`src/rtl/lsu_pkg.sv`:
```
// lsu_pkg: shared encodings for the load/store unit.
// Holds the access-size and FSM state encodings, the default memory depth
// and a helper that builds the low-bit mask for an access size.
package lsu_pkg;
    localparam int DEF_MEM_DEPTH = 128;

    typedef enum logic [1:0] {SZ_B, SZ_H, SZ_W, SZ_D} size_e;
    typedef enum logic [2:0] {IDLE, CHK, RD, WR, RESP} state_e;

    function automatic logic [63:0] size_mask(input logic [1:0] sz);
        return (sz == SZ_D) ? '1 : (64'd1 << (8 << sz)) - 64'd1;
    endfunction
endpackage

```
`src/rtl/lsu_lane_align.sv`:
```
// lsu_lane_align: big-endian lane extract (load) and lane merge (store).
// Ports:
//   i_rd_buf  doubleword read from memory
//   i_off     byte offset within the doubleword
//   i_size    access size (SZ_B..SZ_D)
//   i_signed  sign-extend the extracted field
//   i_wdata   right-justified store data
//   o_rdata   extracted, extended load result
//   o_wmerge  i_rd_buf with the addressed lane replaced by i_wdata
module lsu_lane_align
    import lsu_pkg::*;
(
    input  logic [63:0] i_rd_buf,
    input  logic [2:0]  i_off,
    input  logic [1:0]  i_size,
    input  logic        i_signed,
    input  logic [63:0] i_wdata,
    output logic [63:0] o_rdata,
    output logic [63:0] o_wmerge
);
    logic [3:0]  w_end;
    logic [6:0]  w_sh;
    logic [63:0] w_mask;
    logic [63:0] w_field;
    logic        w_msb;

    // Field ends at byte o+n counted from the MSB, so its LSB sits 64-8(o+n) bits up.
    assign w_end    = {1'b0, i_off} + (4'd1 << i_size);
    assign w_sh     = 7'd64 - {w_end, 3'b000};
    assign w_mask   = size_mask(i_size);
    assign w_field  = (i_rd_buf >> w_sh) & w_mask;
    assign w_msb    = (i_size == SZ_B) ? w_field[7] :
                      (i_size == SZ_H) ? w_field[15] :
                      (i_size == SZ_W) ? w_field[31] : 1'b0;
    assign o_rdata  = (i_signed && w_msb) ? (w_field | ~w_mask) : w_field;
    assign o_wmerge = (i_rd_buf & ~(w_mask << w_sh)) | ((i_wdata & w_mask) << w_sh);
endmodule

```
`src/rtl/load_store_unit.sv`:
```
// load_store_unit: byte-addressed load/store front end for a doubleword memory.
// Ports:
//   clk, rst                 clock, synchronous active-high reset
//   req_*                    request handshake and fields (valid/ready)
//   resp_valid/rdata/err     one-cycle completion with load data or error
//   mem_read_*               combinational-read memory port (doubleword index)
//   mem_write_*              posedge-write memory port (doubleword index)
module load_store_unit
    import lsu_pkg::*;
#(
    parameter int DATA_W    = 64,
    parameter int ADDR_W    = 64,
    parameter int MEM_DEPTH = DEF_MEM_DEPTH
) (
    input  logic              clk,
    input  logic              rst,
    input  logic              req_valid,
    output logic              req_ready,
    input  logic              req_is_store,
    input  logic [1:0]        req_size,
    input  logic              req_signed,
    input  logic [ADDR_W-1:0] req_addr,
    input  logic [DATA_W-1:0] req_wdata,
    output logic              resp_valid,
    output logic [DATA_W-1:0] resp_rdata,
    output logic              resp_err,
    output logic              mem_read_en,
    output logic [ADDR_W-1:0] mem_read_addr,
    input  logic [DATA_W-1:0] mem_read_data,
    output logic              mem_write_en,
    output logic [ADDR_W-1:0] mem_write_addr,
    output logic [DATA_W-1:0] mem_write_data
);
    state_e            r_state;
    state_e            w_next;
    logic [ADDR_W-1:0] r_addr;
    logic [1:0]        r_size;
    logic              r_signed;
    logic              r_store;
    logic [DATA_W-1:0] r_wdata;
    logic [DATA_W-1:0] r_rd_buf;
    logic              r_err;
    logic [ADDR_W-1:0] w_index;
    logic              w_bad;
    logic [DATA_W-1:0] w_load;
    logic [DATA_W-1:0] w_merge;

    assign w_index = {3'b000, r_addr[ADDR_W-1:3]};
    assign w_bad   = ((r_addr[2:0] & ((3'd1 << r_size) - 3'd1)) != 3'd0)
                     || (w_index >= ADDR_W'(MEM_DEPTH));

    lsu_lane_align u_align (
        .i_rd_buf (r_rd_buf),
        .i_off    (r_addr[2:0]),
        .i_size   (r_size),
        .i_signed (r_signed),
        .i_wdata  (r_wdata),
        .o_rdata  (w_load),
        .o_wmerge (w_merge)
    );

    always_ff @(posedge clk) begin
        if (rst)
            r_state <= IDLE;
        else
            r_state <= w_next;
    end

    // Outputs are gated by rst so a reset in any state suppresses writes and responses.
    always_comb begin
        w_next         = r_state;
        req_ready      = (r_state == IDLE) && !rst;
        mem_read_en    = (r_state == RD) && !rst;
        mem_write_en   = (r_state == WR) && !rst;
        resp_valid     = (r_state == RESP) && !rst;
        mem_read_addr  = mem_read_en ? w_index : '0;
        mem_write_addr = mem_write_en ? w_index : '0;
        mem_write_data = mem_write_en ? w_merge : '0;
        resp_err       = resp_valid && r_err;
        resp_rdata     = (resp_valid && !r_err && !r_store) ? w_load : '0;
        case (r_state)
            IDLE:    w_next = req_valid ? CHK : IDLE;
            CHK:     w_next = w_bad ? RESP : (r_store && r_size == SZ_D) ? WR : RD;
            RD:      w_next = r_store ? WR : RESP;
            WR:      w_next = RESP;
            RESP:    w_next = IDLE;
            default: w_next = IDLE;
        endcase
    end

    always_ff @(posedge clk) begin
        if (rst) begin
            r_addr   <= '0;
            r_size   <= '0;
            r_signed <= 1'b0;
            r_store  <= 1'b0;
            r_wdata  <= '0;
            r_rd_buf <= '0;
            r_err    <= 1'b0;
        end else begin
            if (req_valid && req_ready) begin
                r_addr   <= req_addr;
                r_size   <= req_size;
                r_signed <= req_signed;
                r_store  <= req_is_store;
                r_wdata  <= req_wdata;
            end
            if (r_state == CHK)
                r_err <= w_bad;
            if (r_state == RD)
                r_rd_buf <= mem_read_data;
        end
    end
endmodule

```
`config.mk`:
```
export PLATFORM = ihp-sg13g2
export DESIGN_NAME = load_store_unit
export DESIGN_NICKNAME = d
export VERILOG_FILES = /design/src/rtl/lsu_pkg.sv /design/src/rtl/lsu_lane_align.sv /design/src/rtl/load_store_unit.sv
export SDC_FILE = /design/constraint.sdc
export NUM_CORES = 1
export LEC_CHECK = 0
export BUFFER_PORTS_ARGS = -buffer_cell sg13g2_buf_4
export CORE_AREA = 18 18 295 298
export CTS_CLUSTER_SIZE = 6
export DETAILED_ROUTE_END_ITERATION = 12
export DIE_AREA = 0 0 313 316
export GPL_TIMING_DRIVEN = 0
export PLACE_DENSITY = 0.65
export SYNTH_ARGS = -nofsm -noshare
export SYNTH_HDL_FRONTEND = slang
export SYNTH_SLANG_ARGS = --single-unit
```
`constraint.sdc`:
```
create_clock -name clk -period 3 [get_ports clk]
set_clock_uncertainty 0.15 [all_clocks]
set_input_delay 0.3 -clock clk [delete_from_list [all_inputs] [get_ports clk]]
set_output_delay 0.3 -clock clk [all_outputs]
set_load 0.01 [all_outputs]
```
# Word level (Yosys, flattened, before mapping)

Index checks and enable logic that the tools add are counted.
Widths: inputs -> output; s select.

Register bits after elaboration: 200
Input bits: 199
Output and inout bits: 261
Word-level logic and storage cells: 66

$add $sub $neg: 4
$lt $le $gt $ge: 1
Equality and inequality tests: 7
Shift operators: 7
Multiplexer cells: 14
Bitwise operators: 8
Reduce and logical (&&, ||, !) cells: 17

Operators with widths:

| kind                  | number |
|---|---|
| $mux 64               | 4 |
| $and 64x64->64        | 3 |
| $not 64->64           | 2 |
| $or 64x64->64         | 2 |
| $shl 64x7->64         | 2 |
| $mux 61               | 2 |
| $shl 1x32->64 const A | 1 |
| $shr 64x7->64         | 1 |
| $sub 64x1->64 const B | 1 |
| $ge 61x8->1 const B   | 1 |
| $shl 4x2->32 const A  | 1 |
| $pmux 3 s4            | 1 |
| $logic_and 1x1->1     | 10 |
| $sub 7x7->7 const A   | 1 |
| $eq 3x2->1 const B    | 2 |
| $mux 3                | 2 |
| $mux 1                | 5 |
| $add 3x4->4           | 1 |
| $eq 2x2->1 const B    | 2 |
| $shl 1x2->4 const A   | 1 |
| $and 3x3->3           | 1 |
| $eq 3x1->1 const B    | 1 |
| $eq 3x3->1 const B    | 1 |
| $logic_not 1->1       | 3 |
| 7 further kinds       | 7 |

# Longest topological paths before layout

Gate-level depths: netlist of the first run.

Depth after elaboration: 11
Mapped depth: 12
Mapped depth without buffers: 6

# Modules after synthesis

From an unflattened synthesis of the first run, not the netlist that was laid out.

Cells, all modules: 2096
Area total of the unflattened synthesis: 28649.0 um^2

By module, submodules not included:

| module          | instances | cells each | area an instance (um^2) | sequential area each (um^2) |
|---|---|---|---|---|
| load_store_unit | 1         | 1201       | 18837.1                 | 9797.8 |
| lsu_lane_align  | 1         | 895        | 9811.9                  | 0.0 |

# Least setup slack after synthesis of the first run

No wires, ideal clock.

Path kind: reg2out
Start point: register r_addr[0]
End point: output resp_rdata[33]
Data arrival time: 1380 ps
Data required time: 2550 ps
Setup slack: 1170 ps
Stages on the path, launching flop included: 12
Path buffers: 5
Cell sequence: dfrbpq_1 buf_16 buf_16 and2_1 buf_4 mux2_1 a221oi_1 o21ai_1 nor4_2 buf_8 buf_16 o21ai_1

Longest elaborated chain between the ends: 10
Elaborated cells on any way between the ends: 11
Those cells by class: add/sub: 2; shift: 1; mux: 5; bitwise: 2; reduce/logical: 1

Ends and longest elaborated chain:

| what                   | RTL line               | RTL |
|---|---|---|
| from (decl)            | load_store_unit.sv:36  | `logic [ADDR_W-1:0] r_addr;` |
| from (signal assigned) | load_store_unit.sv:102 | `r_addr <= req_addr;` |
| $add 3x4->4 (*)        | lsu_lane_align.sv:28   | `assign w_end = {1'b0, i_off} + (4'd1 << i_size);` |
| $sub 7x7->7 (*)        | lsu_lane_align.sv:29   | `assign w_sh = 7'd64 - {w_end, 3'b000};` |
| $shr 64x7->64 (*)      | lsu_lane_align.sv:31   | `assign w_field = (i_rd_buf >> w_sh) & w_mask;` |
| $and 64x64->64 (*)     | lsu_lane_align.sv:31   |  |
| $mux 1                 | lsu_lane_align.sv:34   | `(i_size == SZ_W) ? w_field[31] : 1'b0;` |
| $mux 1                 | lsu_lane_align.sv:33   | `(i_size == SZ_H) ? w_field[15] :` |
| $mux 1                 | lsu_lane_align.sv:32   | `assign w_msb = (i_size == SZ_B) ? w_field[7] :` |
| $logic_and 1x1->1      | lsu_lane_align.sv:35   | `assign o_rdata = (i_signed && w_msb) ? (w_field \| ~w_mask) : w_field;` |
| $mux 64 (*)            | lsu_lane_align.sv:35   |  |
| $mux 64 (*)            | load_store_unit.sv:80  | `resp_rdata = (resp_valid && !r_err && !r_store) ? w_load : '0;` |
| to (decl)              | load_store_unit.sv:25  | `output logic [DATA_W-1:0] resp_rdata,` |

Mark *: on every way between the ends. The rest lies on a longest branch, timed or not.

# Final worst setup path of the first run

Start point: register r_size[1]
End point: output resp_rdata[23]

Longest elaborated chain between the ends: 11
Elaborated cells on any way between the ends: 21
Those cells by class: add/sub: 3; eq/ne: 3; shift: 4; mux: 6; bitwise: 3; reduce/logical: 2

Ends and longest elaborated chain:

| what                                                | RTL line                            | RTL |
|---|---|---|
| from (decl)                                         | load_store_unit.sv:37               | `logic [1:0] r_size;` |
| from (signal assigned)                              | load_store_unit.sv:103              | `r_size <= req_size;` |
| $shl 1x2->4 / $shl 4x2->32 (equally long branches)  | lsu_lane_align.sv:28, lsu_pkg.sv:11 |  |
| $add 3x4->4 / $shl 1x32->64 (equally long branches) | lsu_lane_align.sv:28, lsu_pkg.sv:11 |  |
| $sub 7x7->7 / $sub 64x1->64 (equally long branches) | lsu_lane_align.sv:29, lsu_pkg.sv:11 |  |
| $shr 64x7->64 / $mux 64 (equally long branches)     | lsu_lane_align.sv:31, lsu_pkg.sv:11 |  |
| $and 64x64->64                                      | lsu_lane_align.sv:31                |  |
| $mux 1                                              | lsu_lane_align.sv:34                |  |
| $mux 1                                              | lsu_lane_align.sv:33                |  |
| $mux 1                                              | lsu_lane_align.sv:32                |  |
| $logic_and 1x1->1                                   | lsu_lane_align.sv:35                |  |
| $mux 64 (*)                                         | lsu_lane_align.sv:35                |  |
| $mux 64 (*)                                         | load_store_unit.sv:80               |  |

Marked as above.

==> metrics.yaml, run 1 <==
floorplan:
  num_tap_cells: 0
  ios: 460
  die_y_microns: 316
  core-area_sq_um: 76300
  dieWidth_microns: 313
  die_area_sq_um: 98900
  initial_core_util: 0.349
  rows: 73
clock_tree:
  root_buffer: "buf_8"
  clockBufferDepth: 3
  clk_latency_ns: 0.39
  numCtsBuffers: 49
  path_clk_slew_ns: 0.03
  cts_sinks: 200
  ctsHtreeMaxLevel: 5
  cts_tree: "built"
yosys:
  yosysSeqAreaShare: 0.368
  synth_cells: 1988
  syn_area_sq_um: 26600
  synth_top_cell_area_share: 0.368
  synth_area_leaders: "dfrbpq_1 37%, nand2_1 14%, a21oi_1 9.2%"
  ys_ff_latch: 200
  avgSynthCellArea_sq_um: 13.4
  yosysWarnings: 1
  synth_largest_area_cell: "dfrbpq_1"
  ys_types: 38
  synth_top_flop_cell: "dfrbpq_1"
power_and_ir_drop:
  combPwrFrac: 0.173
  leakage_uw: 2.51
  p_seq_frac: 0.502
  p_int_uw: 6000
  p_switching_uw: 1620
  switching_share: 0.212
  clockPowerShare: 0.325
  powerDensity_nw_per_um2: 184
  ir_drop_v: 0.00909
route:
  vias: 18942
  via_per_inst: 6.15
  metal2Wirelength_microns: 46800
  metal4_length_microns: 11700
  drt_iter0_drc: 1895
  drc: 0
  ant_nets: 0
  routed_wl_microns: 109000
  avgRoutedWirePerCell_microns: 35.4
  first_pass_iters: 5
  wl_metal3_microns: 50000
worst_setup_path:
  critPathBufInv: 10
  worst-r2r-setup-slack_ns: 0.67
  crit_chain: "buf_16 > buf_8 > or3_1 > buf_4 > buf_4 > nand2_1 > buf_1 > buf_4 > buf_4 > buf_8 > buf_4 > mux4_1 > a221oi_1 > nor3_2 > buf_4"
  path_max_fanout: 8
  critPathSlowestCell: "a221oi_1"
  worstPathRequired_ns: 2.55
  critPathMostFrequentCell: "buf_4"
  cp-end-kind: "output port"
  critical-path-max-stage-delay_ns: 0.29
  cp-start-kind: "flop"
  crit_type: "flop to output port"
  arrival_ns: 2.47
  worst_path_dominant_cell_family: "buffers and inverters"
sta:
  period_needed_ns: 2.92
  worst_pin_slew_ns: 0.508
  hold_viol: 0
  drv_fanout: 1
  tns_ns: 0
  max_freq_mhz: 342
  drv_slew: 0
  setup_violations: 0
  period_share: 0.974
  fin_hold_ws_ns: 0.143
  max_slew_margin: 0.798
grt:
  grt_max_degree: 17
  grt_usage: 0.140
  antenna_found_initial: 0
  grt_pass1_vias: 18661
  grt_pass1_wl_microns: 153000
  gr-total-overflow: 0
outcome:
  failed_checks: "max-fanout violations"
  status: "finished with violations"
hold_path:
  min_path_type: "input port to flop"
final_layout:
  area_growth_pct: 55.4
  n_fill_cell: 4325
  drive_above_1_share: 0.219
  diodes: 0
  final_common_cell: "nand2_1"
  fin_util: 0.543
  final_nets: 3275
  layout_common_cells: "498 x nand2_1, 478 x buf_4, 315 x buf_1, 251 x a21oi_1, 200 x tiehi"
placed_design:
  hpwl_microns: 90200
  gp_congestion: 0.640
  port_buffers: 452
run:
  maxCapViolations: 0
## synth_stat cells, drive strengths merged, types with 8 or more instances
cell	number
nor4	23
nand3	23
a21o	10
or2	8
nand2b	21
and2	154
nand3b	11
or4	9
nand2	501
dfrbpq	200
buf	248
mux2	88
a21oi	271
a221oi	41
nor2	69
nor3	36
o21ai	101
and3	14
nor2b	10
inv	23
a22oi	107
## sequential cells by signal, indices dropped and copies added, names as in the netlist
name      count
r_state       3
r_err         1
r_store       1
r_addr       64
r_size        2
r_rd_buf     64
r_wdata      64
r_signed      1
## layer usage
| layer | GRT usage | part of all wire | vias to the layer above |
|---|---|---|---|
| Metal5 | 0.000276 | 0.0072 | - |
| Metal4 | 0.0256 | 0.11 | 123 |
| Metal3 | 0.233 | 0.46 | 1260 |
| Metal2 | 0.313 | 0.43 | 8654 |
| Metal1 | - | - | 8905 |
## final cells by class
type / count / area, sq um / area share
plain buffers: 247 / 2450 / 0.0591
inverters: 23 / 127 / 0.00307
clock inverters: 8 / 43.5 / 0.00105
tie cells: 206 / 1500 / 0.0361
repair buffers: 834 / 11500 / 0.277
multi-input cells: 1515 / 14500 / 0.351
flip-flops and latches: 200 / 9800 / 0.237
clock buffers: 49 / 1500 / 0.0363
## timing repair
action	4_1_cts	5_1_grt
resized for setup	84	46
pin swaps	20	31
setup endpoints to repair	125	121
hold buffers	196	0
endpoints found under the hold margin	196	0
setup buffers	16	19
## power groups by stage
stage               combinational [uW]  sequential (uW)  clock [uW]
global placement                   951             3850           0
global route                      1390             3830        2610
detailed placement                1030             3860           0
CTS                               1240             3820        2490
finish                            1320             3820        2470
floorplan                          614             3810           0
## tightest hold or removal path, cell delays in order
cell and delay (ns):
buf_1 0.08, buf_1 0.13, buf_1 0.11, a21oi_1 0.03
## final timing paths
path	startpoint	end	cells past startpoint
worst max register to register	r_state[1]$_SDFF_PP0_	r_rd_buf[61]$_SDFFE_PP0P_	9
worst min-delay path	rst	r_rd_buf[9]$_SDFFE_PP0P_	4
worst max-delay path	r_size[1]$_SDFFE_PP0P_	resp_rdata[23]	15
worst min register to register	r_wdata[60]$_SDFFE_PP0P_	r_wdata[60]$_SDFFE_PP0P_	2
## metrics by stage
| step | total power (uW) | cells | area [sq um] | setup WS [ns] |
|---|---|---|---|---|
| after floorplan | 4430 | 2192 | 28100 | 1.17 |
| after global placement | 4800 | 2644 | 34700 | 0.752 |
| after detailed placement | 4890 | 2801 | 35800 | -0.210 |
| after CTS | 7550 | 3070 | 41100 | 0.00469 |
| after global routing | 7830 | 3082 | 41400 | -0.00269 |
| final | 7620 | 3082 | 41400 | 0.0791 |
## cell families (layout without fill, tap and decap cells)
group                     Yosys count  after routing  synth area share
AOI/OAI and AO/OA                 530            530             0.198
xor gates and xnor gates            7              7           0.00381
buffers and inverters             271           1161            0.0945
DFF                               200            200             0.368
muxes                              89             89            0.0614
other                               2            206          0.000545
and+or+nand+nor                   889            889             0.275
Power figures use the tool's default switching activity.
==> inputs of run 2 (changes only) <==
--- a/config.mk
+++ b/config.mk
@@ -6,12 +6,11 @@
 export NUM_CORES = 1
 export LEC_CHECK = 0
 export BUFFER_PORTS_ARGS = -buffer_cell sg13g2_buf_4
-export CORE_AREA = 18 18 295 298
+export CORE_AREA = 18 18 232 235
 export CTS_CLUSTER_SIZE = 6
 export DETAILED_ROUTE_END_ITERATION = 12
-export DIE_AREA = 0 0 313 316
-export GPL_TIMING_DRIVEN = 0
-export PLACE_DENSITY = 0.65
+export DIE_AREA = 0 0 250 253
+export PLACE_DENSITY = 0.95
 export SYNTH_ARGS = -nofsm -noshare
 export SYNTH_HDL_FRONTEND = slang
 export SYNTH_SLANG_ARGS = --single-unit
==> run 2 against run 1 <==
  * The flow finishes with violations (max-fanout violations, negative setup slack)
  * Worst setup slack worse by 0.11 ns
  * Sequential power about the same
  * Worst hold slack worse by 0.087 ns
==> metrics.yaml, run 2 (synthesis results as in run 1) <==
final_layout:
  diodes: 0
  area_growth_pct: 46.5
  layoutNonFillerInstCount: 2905
  drive_above_1_share: 0.186
  reg.largest.list: "r_addr x64, r_rd_buf x64, r_wdata x64"
  final_nets: 3098
  final_common_cell: "nand2_1"
  layout_common_cells: "499 x nand2_1, 455 x buf_4, 270 x a21oi_1, 237 x buf_1"
outcome:
  status: "finished with violations"
  failed_checks: "max-fanout violations, negative setup slack"
floorplan:
  core-area_sq_um: 46000
  rows: 57
  initial_core_util: 0.579
  die_y_microns: 253
  num_tap_cells: 0
  die_area_sq_um: 63300
  ios: 460
  dieWidth_microns: 250
grt:
  grt_pass1_vias: 18788
  gr-total-overflow: 0
  globalRoute.busiestLayer: "Metal2"
  grt.metal3_usage: 0.294
  grt_pass1_wl_microns: 153000
  grt_usage: 0.215
  grt_use_metal2: 0.513
  antenna_found_initial: 0
  grt_max_degree: 17
  metal4_usage: 0.0807
sta:
  hold_viol: 0
  max_slew_margin: 0.704
  period_share: 1.01
  period_needed_ns: 3.03
  max_freq_mhz: 330
  worst_pin_slew_ns: 0.742
  drv_fanout: 1
  setup_slack_ns: -0.0288
  setup_violations: 4
  tns_ns: -0.0480
  drv_slew: 0
worst_setup_path:
  critical-path-max-stage-delay_ns: 0.26
  critPathMostFrequentCell: "buf_1"
  ff2ff_path_depth: 6
  arrival_ns: 2.58
  path_max_fanout: 8
  worstReg2RegStart: "r_state[1]$_SDFF_PP0_"
  cp-end-kind: "output port"
  r2r_end: "r_rd_buf[53]$_SDFFE_PP0P_"
  cp-start-kind: "flop"
  critPathSlowestCell: "dfrbpq_1"
  worstPathRequired_ns: 2.55
  worst-r2r-setup-slack_ns: 0.93
  crit_type: "flop to output port"
  crit_chain: "buf_1 > buf_1 > nor2b_1 > a22oi_1 > nand2_2 > buf_2 > buf_1 > a21oi_1 > a22oi_1 > o21ai_1 > buf_4"
power_and_ir_drop:
  clockPowerShare: 0.335
  combPwrFrac: 0.152
  ir_drop_v: 0.00938
  p_switching_uw: 1620
  p_int_uw: 5860
  leakage_uw: 0.851
  switching_share: 0.217
  power_uw: 7480
  p_seq_frac: 0.513
  powerDensity_nw_per_um2: 192
hold_path:
  worstHoldPathCells: 3
  min_path_type: "input port to flop"
  min-delay-start: "req_addr[1]"
  hold_end: "r_addr[1]$_SDFFE_PP0P_"
route:
  ant_nets: 0
  drc: 0
  avgRoutedWirePerCell_microns: 37.3
  via_per_inst: 7.02
  drt_iter0_drc: 2802
  first_pass_iters: 6
  routed_wl_microns: 108000
  vias: 20394
clock_tree:
  root_buffer: "buf_8"
  clockBufferDepth: 3
  clk_latency_ns: 0.38
  cts_tree: "built"
  path_clk_slew_ns: 0.03
  cts_sinks: 200
  ctsHtreeMaxLevel: 5
  numCtsBuffers: 49
placed_design:
  gp_congestion: 0.688
  place_inst: 2634
  port_buffers: 453
  hpwl_microns: 75300
run:
  maxCapViolations: 0
run 2: repair_timing:
| action | CTS | global route |
|---|---|---|
| hold buffers | 196 | 0 |
| setup buffers | 1 | 17 |
| endpoints found under the hold margin | 196 | 0 |
| resized for setup | 0 | 13 |
| endpoints found under the setup margin | 3 | 87 |
| pin swaps | 1 | 9 |
run 2: layout make-up:
cell class / instances / area (sq um)
clock inverter: 8 / 43.5
fill: 1441 / 6970
tie: 206 / 1500
inverter: 23 / 127
timing repair buffer: 904 / 11700
sequential: 200 / 9800
clock buffer: 49 / 1500
multi-input combinational: 1515 / 14400
run 2: per-stage QoR:
step                hold WS (ns)  setup slack (ns)  utilization  instance area, sq um
floorplan                  0.128              1.17            -                 28100
global placement           0.142             0.488        0.741                 34100
detailed placement         0.149             0.392        0.741                 34100
CTS                       0.0321            0.0274        0.844                 38800
global route              0.0235            -0.101        0.848                 39000
finish                    0.0556           -0.0288        0.848                 39000
run 2: how the worst max path moves through the flow:
| stage | startpoint | to | cells past startpoint |
|---|---|---|---|
| 2_1_floorplan | r_addr[0]$_SDFFE_PP0P_ | resp_rdata[33] | 11 |
| 3_3_place_gp | r_addr[1]$_SDFFE_PP0P_ | mem_write_data[17] | 10 |
| 3_5_place_dp | r_addr[1]$_SDFFE_PP0P_ | mem_write_data[19] | 10 |
| 4_1_cts | r_addr[1]$_SDFFE_PP0P_ | mem_write_data[19] | 10 |
| 5_1_grt | r_size[1]$_SDFFE_PP0P_ | mem_write_data[22] | 10 |
| 6_report | r_size[1]$_SDFFE_PP0P_ | mem_write_data[35] | 11 |
run 2: worst max-delay path: cells and delay by family, from the launching register on:
family,cells,cell delay [ns]
AO/OA/AOI/OAI,4,0.71
buffers and inverters,5,0.89
flip-flops,1,0.26
AND/OR/NAND/NOR,2,0.34
run 2: metal layers:
metal,vias to the layer above,routed length (microns),share of wire
Metal1,8551,-,-
Metal4,378,20200,0.19
Metal3,2249,40700,0.38
Metal2,9216,45200,0.42
Metal5,-,2180,0.020
run 2: power groups by stage:
stage                     combinational, uW  clock (uW)  sequential (uW)
final                                  1140        2510             3840
after floorplan                         614           0             3810
after CTS                              1030        2440             3830
after detailed placement                849           0             3860
after global routing                   1190        2600             3850
after global placement                  822           0             3860
==> inputs of run 3 (changes only) <==
--- a/config.mk
+++ b/config.mk
@@ -6,6 +6,7 @@
 export NUM_CORES = 1
 export LEC_CHECK = 0
 export BUFFER_PORTS_ARGS = -buffer_cell sg13g2_buf_4
+export CAP_MARGIN = 25
 export CORE_AREA = 18 18 232 235
 export CTS_CLUSTER_SIZE = 6
 export DETAILED_ROUTE_END_ITERATION = 12
==> constraint.sdc (replaced) <==
create_clock -name clk -period 3 [get_ports clk]
set_clock_uncertainty 0.15 [all_clocks]
set_input_delay 0.6 -clock clk [delete_from_list [all_inputs] [get_ports clk]]
set_output_delay 0.6 -clock clk [all_outputs]
set_load 0.01 [all_outputs]
==> run 3 against run 2 <==
  * The flow finishes with violations (max-fanout violations)
  * Clock power decreased by 2%
  * Die area stayed put
  * Global-route usage is 3.0 points lower
  * Via count fell by 9.6%
  * Non-clock buffer count shrank 166
  * Core utilization fell by 6.0 points
  * Critical path depth unchanged
  * Worst setup slack gained 0.033 ns
  * Final area is 7.1% lower
  * Fmax increased by 1.1%
  * Register-to-register slack better by 0.16 ns
  * Wire length down 14%
  * Largest cell class unchanged
  * Largest power group unchanged
==> metrics.yaml, run 3 (synthesis results as in run 1) <==
outcome:
  status: "finished with violations"
  failed_checks: "max-fanout violations"
grt:
  grt_max_degree: 17
  grt_usage: 0.185
  metal4_usage: 0.0449
  grt_pass1_wl_microns: 133000
  gr-total-overflow: 0
  grt_use_metal2: 0.437
  grt_pass1_vias: 17041
  grt.metal3_usage: 0.274
  globalRoute.busiestLayer: "Metal2"
  antenna_found_initial: 0
final_layout:
  final_common_cell: "nand2_1"
  layout_common_cells: "498 x nand2_1, 463 x buf_4, 264 x a21oi_1, 233 x buf_1, 200 x tiehi"
  fin_area_sq_um: 36300
  diodes: 0
  fin_util: 0.788
  area_growth_pct: 36.2
  final_nets: 2932
  drive_above_1_share: 0.218
  reg.largest.list: "r_addr x64, r_rd_buf x64, r_wdata x64"
power_and_ir_drop:
  p_seq_frac: 0.529
  p_int_uw: 5740
  power_uw: 7250
  leakage_uw: 0.926
  p_switching_uw: 1510
  combPwrFrac: 0.131
  ir_drop_v: 0.00763
  powerDensity_nw_per_um2: 200
  switching_share: 0.208
  clockPowerShare: 0.340
clock_tree:
  ctsHtreeMaxLevel: 5
  clockBufferDepth: 3
  path_clk_slew_ns: 0.03
  hold_buffers: 0
  numCtsBuffers: 49
  cts_tree: "built"
  cts_sinks: 200
  clk_latency_ns: 0.38
  root_buffer: "buf_8"
floorplan:
  initial_core_util: 0.579
  die_area_sq_um: 63300
  core-area_sq_um: 46000
  die_y_microns: 253
  dieWidth_microns: 250
  rows: 57
  ios: 460
  num_tap_cells: 0
worst_setup_path:
  cp-end-kind: "output port"
  cp-start-kind: "flop"
  crit_type: "flop to output port"
  worst-r2r-setup-slack_ns: 1.09
  worstPathRequired_ns: 2.25
  path_max_fanout: 8
  arrival_ns: 2.25
  ff2ff_path_depth: 6
route:
  drt_iter0_drc: 2001
  vias: 18440
  avgRoutedWirePerCell_microns: 33.8
  first_pass_iters: 9
  via_per_inst: 6.73
  drc: 0
  routed_wl_microns: 92700
  ant_nets: 0
placed_design:
  hpwl_microns: 75100
  port_buffers: 453
  gp_congestion: 0.667
  preCtsSetupSlack_ns: 0.220
  postPlaceCellArea_sq_um: 34200
hold_path:
  min_path_type: "flop to flop"
  worstHoldPathCells: 2
sta:
  fin_hold_ws_ns: 0.156
  setup_violations: 0
  max_slew_margin: 0.724
  period_needed_ns: 3.00
  period_share: 0.999
  max_freq_mhz: 334
  setup_slack_ns: 0.00417
  rsz0062_at_grt: "yes"
  drv_slew: 0
  drv_fanout: 1
  hold_viol: 0
  worst_pin_slew_ns: 0.691
run:
  maxCapViolations: 0
run 3: what timing repair did:
action,4_1_cts,5_1_grt
endpoints found under the setup margin,84,124
gates resized for setup,16,55
pin swaps,9,14
setup buffers,13,21
run 3: metrics by stage:
stage / instances / TNS [ns]
global placement: 2648 / 0
detailed placement: 2648 / 0
floorplan: 2192 / 0
finish: 2739 / 0
global route: 2739 / -0.782
CTS: 2718 / 0
run 3: cell type report:
type	count	area, sq um
Clock inverter	8	43.5
Sequential cell	200	9800
Inverter	23	129
Tie cell	206	1500
Clock buffer	49	1500
Multi-Input combinational cell	1515	14500
Timing Repair Buffer	738	8850
Fill cell	1816	9740
run 3: layer usage:
layer	routed length, microns	part of all wire
Metal2	39500	0.43
Metal3	37900	0.41
Metal4	13300	0.14
Metal5	1930	0.021
run 3: path summary, 6_finish.rpt:
kind | startpoint | to
setup reg to reg | r_state[1]$_SDFF_PP0_ | r_rd_buf[52]$_SDFFE_PP0P_
setup / recovery | r_size[1]$_SDFFE_PP0P_ | resp_rdata[12]
hold / removal | r_wdata[34]$_SDFFE_PP0P_ | r_wdata[34]$_SDFFE_PP0P_
hold reg to reg | r_wdata[34]$_SDFFE_PP0P_ | r_wdata[34]$_SDFFE_PP0P_
run 3: worst max-delay path: stages (launching register included):
cell,delay [ns]
dfrbpq_1,0.28
buf_2,0.16
nand2b_1,0.12
nand3_1,0.13
nand2_1,0.12
buf_2,0.16
buf_2,0.14
buf_1,0.13
a22oi_1,0.12
nand3_1,0.22
a21o_1,0.20
buf_4,0.10
run 3: power by group through the flow:
stage	Clock (uW)	Sequential (uW)	Combinational [uW]
finish	2470	3840	948
CTS	2460	3830	870
global placement	0	3860	815
global route	2570	3840	1000
detailed placement	0	3860	848
floorplan	0	3810	614
